<file path="src/rtl/cfg_reg_pkg.sv">
// Shared address map and reset defaults for the system configuration register bank.
package cfg_reg_pkg;

  localparam int ADDR_ALU_A    = 0;
  localparam int ADDR_ALU_B    = 1;
  localparam int ADDR_ALU_CFG0 = 2;
  localparam int ADDR_ALU_CFG1 = 3;
  localparam int ADDR_UART_CFG = 4;
  localparam int ADDR_DIV      = 5;

  // UART: parity enable, prescale 32. Divider: divide by 32.
  localparam logic [7:0] UART_CFG_RST = 8'h81;
  localparam logic [7:0] DIV_RST      = 8'h20;

  // The UART and divider defaults only apply while those registers are exported;
  // otherwise the slot is plain storage that clears to zero.
  function automatic logic [63:0] reset_value(input int idx, input int num_cfg,
                                              input logic [63:0] uart_rst,
                                              input logic [63:0] div_rst);
    if (idx == ADDR_UART_CFG && idx < num_cfg) return uart_rst;
    if (idx == ADDR_DIV && idx < num_cfg) return div_rst;
    return '0;
  endfunction

endpackage

</file>
<file path="src/rtl/cfg_reg_parity.sv">
// Even-parity generator for write data and checker for read data of the register bank.
module cfg_reg_parity #(
  parameter int DATA_W = 8
) (
  input  logic [DATA_W-1:0] wr_data,
  input  logic [DATA_W-1:0] rd_data,
  input  logic              rd_par,
  output logic              wr_par,
  output logic              rd_bad
);

  assign wr_par = ^wr_data;
  assign rd_bad = (^rd_data) != rd_par;

endmodule

</file>
<file path="src/rtl/cfg_reg_bank.sv">
// Parametrised system register bank feeding ALU / UART / clock-divider configuration.
// Optional per-entry even parity is enabled with the CFG_REG_PARITY_EN macro.
module cfg_reg_bank #(
  parameter int                DATA_W       = 8,
  parameter int                ADDR_W       = 4,
  parameter int                DEPTH        = 16,
  parameter int                NUM_CFG      = 6,
  parameter logic [DATA_W-1:0] UART_CFG_RST = cfg_reg_pkg::UART_CFG_RST,
  parameter logic [DATA_W-1:0] DIV_RST      = cfg_reg_pkg::DIV_RST
) (
  input  logic                      CLK,
  input  logic                      RST,
  input  logic [DATA_W-1:0]         WrData,
  input  logic [ADDR_W-1:0]         Address,
  input  logic                      WrEn,
  input  logic                      RdEn,
`ifdef CFG_REG_PARITY_EN
  input  logic                      inj_par,
`endif
  output logic [DATA_W-1:0]         RdData,
  output logic                      RdData_Valid,
  output logic                      addr_err,
  output logic [NUM_CFG*DATA_W-1:0] cfg_bus,
  output logic [NUM_CFG-1:0]        cfg_upd,
  output logic                      par_err
);

  import cfg_reg_pkg::*;

  localparam logic [ADDR_W:0] DEPTH_L = (ADDR_W+1)'(DEPTH);

  function automatic logic [DATA_W-1:0] rst_val(input int idx);
    logic [63:0] v;
    v = reset_value(idx, NUM_CFG, 64'(UART_CFG_RST), 64'(DIV_RST));
    return v[DATA_W-1:0];
  endfunction

  logic [DATA_W-1:0] mem [DEPTH];
  logic              in_range;
  logic              wr_hit;
  logic              rd_req;
  logic [DATA_W-1:0] rd_word;
  logic [NUM_CFG-1:0] upd_nxt;

  // Handshake: RdData_Valid is a one-cycle qualifier with no back-pressure; every
  // read request (in or out of range) yields exactly one pulse one cycle later.
  assign in_range = {1'b0, Address} < DEPTH_L;
  assign wr_hit   = WrEn && in_range;
  assign rd_req   = RdEn && !WrEn;

  always_comb begin
    rd_word = '0;
    if (in_range) rd_word = mem[Address];
  end

  always_comb begin
    upd_nxt = '0;
    for (int k = 0; k < NUM_CFG; k++) begin
      upd_nxt[k] = wr_hit && ({1'b0, Address} == (ADDR_W+1)'(k));
    end
  end

  always_ff @(posedge CLK or negedge RST) begin
    if (!RST) begin
      for (int i = 0; i < DEPTH; i++) mem[i] <= rst_val(i);
    end else if (wr_hit) begin
      mem[Address] <= WrData;
    end
  end

  always_ff @(posedge CLK or negedge RST) begin
    if (!RST) begin
      RdData       <= '0;
      RdData_Valid <= 1'b0;
      addr_err     <= 1'b0;
      cfg_upd      <= '0;
    end else begin
      RdData_Valid <= rd_req;
      if (rd_req) RdData <= rd_word;
      addr_err     <= (WrEn || RdEn) && !in_range;
      cfg_upd      <= upd_nxt;
    end
  end

  for (genvar k = 0; k < NUM_CFG; k++) begin : g_cfg
    assign cfg_bus[k*DATA_W +: DATA_W] = mem[k];
  end

`ifdef CFG_REG_PARITY_EN
  logic [DEPTH-1:0] par_mem;
  logic             rd_par;
  logic             wr_par;
  logic             rd_bad;

  always_comb begin
    rd_par = 1'b0;
    if (in_range) rd_par = par_mem[Address];
  end

  cfg_reg_parity #(.DATA_W(DATA_W)) u_parity (
    .wr_data (WrData),
    .rd_data (rd_word),
    .rd_par  (rd_par),
    .wr_par  (wr_par),
    .rd_bad  (rd_bad)
  );

  // inj_par corrupts the stored bit so the checker path can be exercised in test.
  always_ff @(posedge CLK or negedge RST) begin
    if (!RST) begin
      for (int i = 0; i < DEPTH; i++) par_mem[i] <= ^rst_val(i);
      par_err <= 1'b0;
    end else begin
      if (wr_hit) par_mem[Address] <= wr_par ^ inj_par;
      par_err <= rd_req && in_range && rd_bad;
    end
  end
`else
  assign par_err = 1'b0;
`endif

endmodule

</file>
<file path="config.mk">
export PLATFORM = ihp-sg13g2
export DESIGN_NAME = cfg_reg_bank
export DESIGN_NICKNAME = d
export VERILOG_FILES = /design/src/rtl/cfg_reg_pkg.sv /design/src/rtl/cfg_reg_parity.sv /design/src/rtl/cfg_reg_bank.sv
export SDC_FILE = /design/constraint.sdc
export NUM_CORES = 1
export LEC_CHECK = 0
export ABC_AREA = 1
export BUFFER_PORTS_ARGS = -buffer_cell sg13g2_buf_2
export CAP_MARGIN = 20
export CELL_PAD_IN_SITES_DETAIL_PLACEMENT = 1
export CELL_PAD_IN_SITES_GLOBAL_PLACEMENT = 1
export CORE_ASPECT_RATIO = 1.4
export CORE_UTILIZATION = 33
export DETAILED_ROUTE_END_ITERATION = 10
export PLACE_DENSITY = 0.66
export SLEW_MARGIN = 20
export SYNTH_ARGS = -nofsm -noshare
export SYNTH_HDL_FRONTEND = slang
export SYNTH_HIERARCHICAL = 1
export SYNTH_SLANG_ARGS = --single-unit
</file>
<file path="constraint.sdc">
create_clock -name CLK -period 1.02 [get_ports CLK]
set_input_delay 0.051 -clock CLK [delete_from_list [all_inputs] [get_ports CLK]]
set_output_delay 0.051 -clock CLK [all_outputs]
set_load 0.05 [all_outputs]
</file>
# Yosys cells after proc, flatten, opt, wreduce, memory -nomap -nowiden
# Index checks and enable logic that the tools add are counted.
[word_totals] inputBits=16 register_bits=143 output_inout_bits=65 wordCells=43
[classes] magnitude_cmp=2 n_eq_ne=5 bitwise_logic=1 n_mux=6 reduce_logical=10
[ops] cell="bitwise mux 128 bit" n=1
[ops] cell="binary-select mux 8 bit (select 4 bit)" n=1
[ops] cell="demux 8 bit (select 4 bit)" n=1
[ops] cell="2-to-1 mux 8 bit" n=3
[ops] cell="equality test 4 x 2 -> 1 bit, second input constant" n=2
[ops] cell="equality test 4 x 3 -> 1 bit, second input constant" n=2
[ops] cell="logical AND 1 bit" n=8
[ops] cell=">= comparator 5 bit, second input constant" n=1
[ops] cell="< comparator 5 x 1 -> 1 bit, second input constant" n=1
[ops] cell="inverter 4 -> 5 bit" n=1
[ops] cell="equality test 4 x 1 -> 1 bit, second input constant" n=1
[ops] cell="zero test 4 bit" n=1
[ops] cell="zero test 1 bit" n=1

# Longest topological paths before layout
[depth] ltp_word=6 ltp_mapped=12 mapped_depth_nobuf=10

# Worst setup path after synthesis
# Ideal clock, no wire load.
[synth_timing] path_kind="input-to-reg" startpoint="input port Address[0]" endpoint="register mem (netlist bit cfg_bus[45])" setup_slack_ns=0.147 setup_ns=0.126 arrival_ns=0.747 stages=9 t_required_ns=0.894 path_buffers=3 cell_sequence="buf_8 inv_8 nor2_2 buf_8 nand2_2 nor2_2 buf_8 nand2_2 o21ai_1"
[synth_between] elab_chain_cells=6 elab_cells_between_ends=7 cone_classes="2 x order compare; 3 x mux; 1 x bitwise; 1 x reduce/logical"
[synth_lines] item="start, declared" line_no="cfg_reg_bank.sv:14" text="input logic [ADDR_W-1:0] Address,"
[synth_lines] item="inverter 4 -> 5 bit (implied by the code) (*)" line_no="cfg_reg_bank.sv:67" text="mem[Address] <= WrData;"
[synth_lines] item=">= comparator 5 bit (implied by the code) / < comparator 5 x 1 -> 1 bit (equally long branches)" line_no="cfg_reg_bank.sv:67"
[synth_lines] item="logical AND 1 bit (implied by the code)" line_no="cfg_reg_bank.sv:67"
[synth_lines] item="2-to-1 mux 8 bit (implied by the code)" line_no="cfg_reg_bank.sv:67"
[synth_lines] item="demux 8 bit (select 4 bit) (*)" line_no="cfg_reg_bank.sv:67"
[synth_lines] item="bitwise mux 128 bit (*)" line_no="cfg_reg_bank.sv:67"
[synth_lines] item="end signal, assigned by index" line_no="cfg_reg_bank.sv:67"
[synth_lines] item="end, declared" line_no="cfg_reg_bank.sv:38" text="logic [DATA_W-1:0] mem [DEPTH];"
# Mark *: on every way between the ends. The rest lies on a longest branch, timed or not.
# A chain may end at the register's enable or synchronous reset.

# Worst setup path after layout
[layout_timing] startpoint="register mem (netlist bit cfg_bus[37])" endpoint="register RdData[5]"
[layout_between] elab_chain_cells=3
[layout_lines] item="binary-select mux 8 bit (select 4 bit)" line_no="cfg_reg_bank.sv:53" text="if (in_range) rd_word = mem[Address];"
[layout_lines] item="2-to-1 mux 8 bit (implied by the code) (2 in a row)" line_no="cfg_reg_bank.sv:53"
[layout_lines] item="end signal, assigned" line_no="cfg_reg_bank.sv:79" text="if (rd_req) RdData <= rd_word;"
[layout_lines] item="end, declared" line_no="cfg_reg_bank.sv:20" text="output logic [DATA_W-1:0] RdData,"
# Every way passes these cells. The select of a mux whose other input is x is not followed.

==> impl_metrics.yaml <==
worst_setup_path:
  max_stage_delay_ps: 190
  worstPathCellList: "inv_1 -> nor3_1 -> buf_2 -> nor2_1 -> nand2_1 -> nand2_1 -> nand2_1 -> nor3_1 -> nor2b_1"
  worst_path_most_repeated_cell: "nand2_1"
  crit_path_top_delay_cell: "dfrbpq_1"
  critical_path_arrival_ps: 1190
  worstSetupPathType: "reg2reg"
  crit_family: "simple AND/OR/NAND/NOR gates"
  cp-end-kind: "register"
  startpoint_type: "register"
  crit_fanout: 3
  worstPathRequired_ps: 1280
  cp_num_buf_inv: 2
finish:
  drive_gt1_frac: 0.235
  areaGrowthSynthToFinish_pct: 25.7
  diodes: 0
  layout.nets: 1079
floorplanning:
  core_area_mm2: 0.0384
  dieHeight_um: 269
  pin_count: 81
  die_w_um: 202
  initial_utilization: 0.335
  rows: 61
  die-area_mm2: 0.0543
  taps: 0
timing:
  fin_skew_ps: 20.1
  holdWs_ps: 106
  max_slew.worst_pin.slew_ps: 257
  timing.final.crit_share: 0.915
  slew_violations: 0
  drv_fanout: 1
  tns_ps: 0
  finalSetupViolCount: 0
  rsz0062_at_grt: "false"
  max_slew_margin: 0.897
  period_minus_slack_ps: 933
  hold_viol_final: 0
  timing.fmax_mhz: 1070
power:
  leakagePower_nw: 1410
  p_switching_mw: 4.41
  peakVddDrop_uv: 33600
  seq_power_share: 0.500
  p_int_mw: 14.7
  pwr-share-comb: 0.146
  clkPwrFrac: 0.354
  p_total_mw: 19.1
  p_per_area_mw_per_mm2: 1180
  swShare: 0.231
placement:
  place.gp.congestion: 0.480
  numPortBuffers: 78
  dp_hpwl_mm: 25.4
min_path:
  hp-class: "in2reg"
synthesis:
  postSynthAreaPerCell_um2: 15.0
  synth_cells: 857
  synth.distinct_cells: 20
  synth_area_mm2: 0.0129
  yosys_warnings: 3
  ys_seq_elements: 143
  ys_seq_area_frac: 0.544
clocking:
  h-tree-depth: 5
  numClockSinks: 143
  ctsLongestPathBuffers: 3
  clk_pin_slew_ps: 20
  clk_latency_ps: 380
  post-cts-setup-buffers: 0
  cts_tree: "done"
  cts_buffers: 49
  clockRootBuffer: "buf_8"
global_routing:
  track_usage: 0.0798
  grt_max_degree: 17
  overflow: 0
  grt_pass1_wl_mm: 48.1
  grtUsagemetal4: 0.000573
  use_metal3: 0.122
  use_metal2: 0.206
  antenna_found_initial: 0
  grt_busiest_layer: "Metal2"
  grt_pass1_vias: 6626
routing:
  drtIter0Drc: 293
  first_pass_iters: 4
  ant_nets: 0
  avgViaCountPerCell: 5.79
  vias: 6231
  drt-total-wl_mm: 32.1
  post_drt_wl_per_cell_um: 29.8
  route.detailed.drc: 0
flow_run:
  maxCapViolations: 0
outcome:
  status: "finished, violations left"
  violations: "max-fanout violations"
[worst paths after layout]
| kind | to | cells past startpoint | start | slack (ps) |
|---|---|---|---|---|
| worst max-delay path | RdData[5] | 9 | cfg_bus[37] | 90 |
| worst min-delay path | cfg_bus[16] | 6 | Address[2] | 110 |
| worst max register to register | RdData[5] | 9 | cfg_bus[37] | 90 |
| worst min register to register | mem[38] | 2 | mem[38] | 290 |
| max in group asynchronous | mem[14] | 4 | RST | 290 |
| min in group asynchronous | cfg_bus[46] | 2 | RST | 290 |
[power by group through the flow]
stage | logic, mW | clock network (mW) | registers (mW)
2_1_floorplan | 1.87 | 0 | 9.49
6_report | 2.78 | 6.76 | 9.55
3_3_place_gp | 2.73 | 0 | 9.60
3_5_place_dp | 2.79 | 0 | 9.61
5_1_grt | 3.06 | 7.13 | 9.66
4_1_cts | 2.82 | 6.82 | 9.57
[placed cells by master (no fill, tap or decap)]
cell type,n
o21ai_1,72
buf_4,22
buf_1,63
dlygate4sd3_1,11
a21oi_1,58
inv_1,41
nand2_2,13
inv_8,2
buf_2,130
nor3_1,4
buf_16,16
nor2b_1,13
nand2b_1,1
nor2_2,13
dfrbpq_1,143
inv_2,3
nor2_1,135
buf_8,54
nand3_1,56
tielo,2
nand2_1,224
[logic make-up (layout without fill, tap and decap cells)]
kind of cell	count (synthesis)	in the layout	synth area share
buffers and inverters	124	342	0.0870
AOI/OAI and AO/OA	130	130	0.0916
DFF	143	143	0.544
other	1	2	0.000564
and+or+nand+nor	459	459	0.277
[synthesized netlist by cell type]
cell type | number | area share
a21oi_1 | 58 | 0.041
buf_8 | 11 | 0.020
nor2_1 | 135 | 0.076
tielo | 1 | 0.00056
inv_1 | 26 | 0.011
buf_16 | 1 | 0.0035
nor3_1 | 4 | 0.0028
nand2_1 | 224 | 0.13
buf_4 | 1 | 0.0011
nand2_2 | 13 | 0.011
inv_8 | 2 | 0.0028
nand3_1 | 56 | 0.039
o21ai_1 | 72 | 0.051
nand2b_1 | 1 | 0.00070
buf_2 | 11 | 0.0078
buf_1 | 69 | 0.039
nor2_2 | 13 | 0.011
dfrbpq_1 | 143 | 0.54
nor2b_1 | 13 | 0.0092
inv_2 | 3 | 0.0017
[sequential cells by signal, summed over array words and instances (netlist names)]
register,cells
RdData_Valid,1
cfg_bus,48
RdData,8
mem,80
cfg_upd,6
[cell type report]
type	instances	area (um2)
multi-input cells	589	4740
clock buffers	49	1500
clock inverters	15	81.6
fillers	2689	22200
tie cells	2	14.5
repair buffers	247	2630
inverters	31	200
flip-flops and latches	143	7010
[through the flow]
step                instance area, um2  setup slack, ps  instances  utilization
floorplan                        12900              147        858            -
global placement                 14400             -195       1001        0.375
detailed placement               14400             -198       1001        0.375
CTS                              16100             90.5       1072        0.419
global route                     16200             47.7       1076        0.421
finish                           16200             86.6       1076        0.421
[worst min-delay path, stage by stage]
cell and delay, ps:
buf_2 90, nor2_1 60, inv_2 90, nor2_2 70
nor2_1 50, a21oi_1 30
[repair_timing]
item | in CTS | in global routing
endpoints found under the hold margin | 18 | 7
hold buffers | 7 | 4
resized for setup | 0 | 0
endpoints found under the setup margin | 0 | 0
[routing by layer]
metal	vias up	wire length [um]	part of all wire
Metal1	3238	-	-
Metal4	4	567	0.018
Metal3	69	13700	0.43
Metal2	2920	17800	0.55
Metal5	-	8	0.00025
No activity file was read; power rests on OpenSTA's default activity.
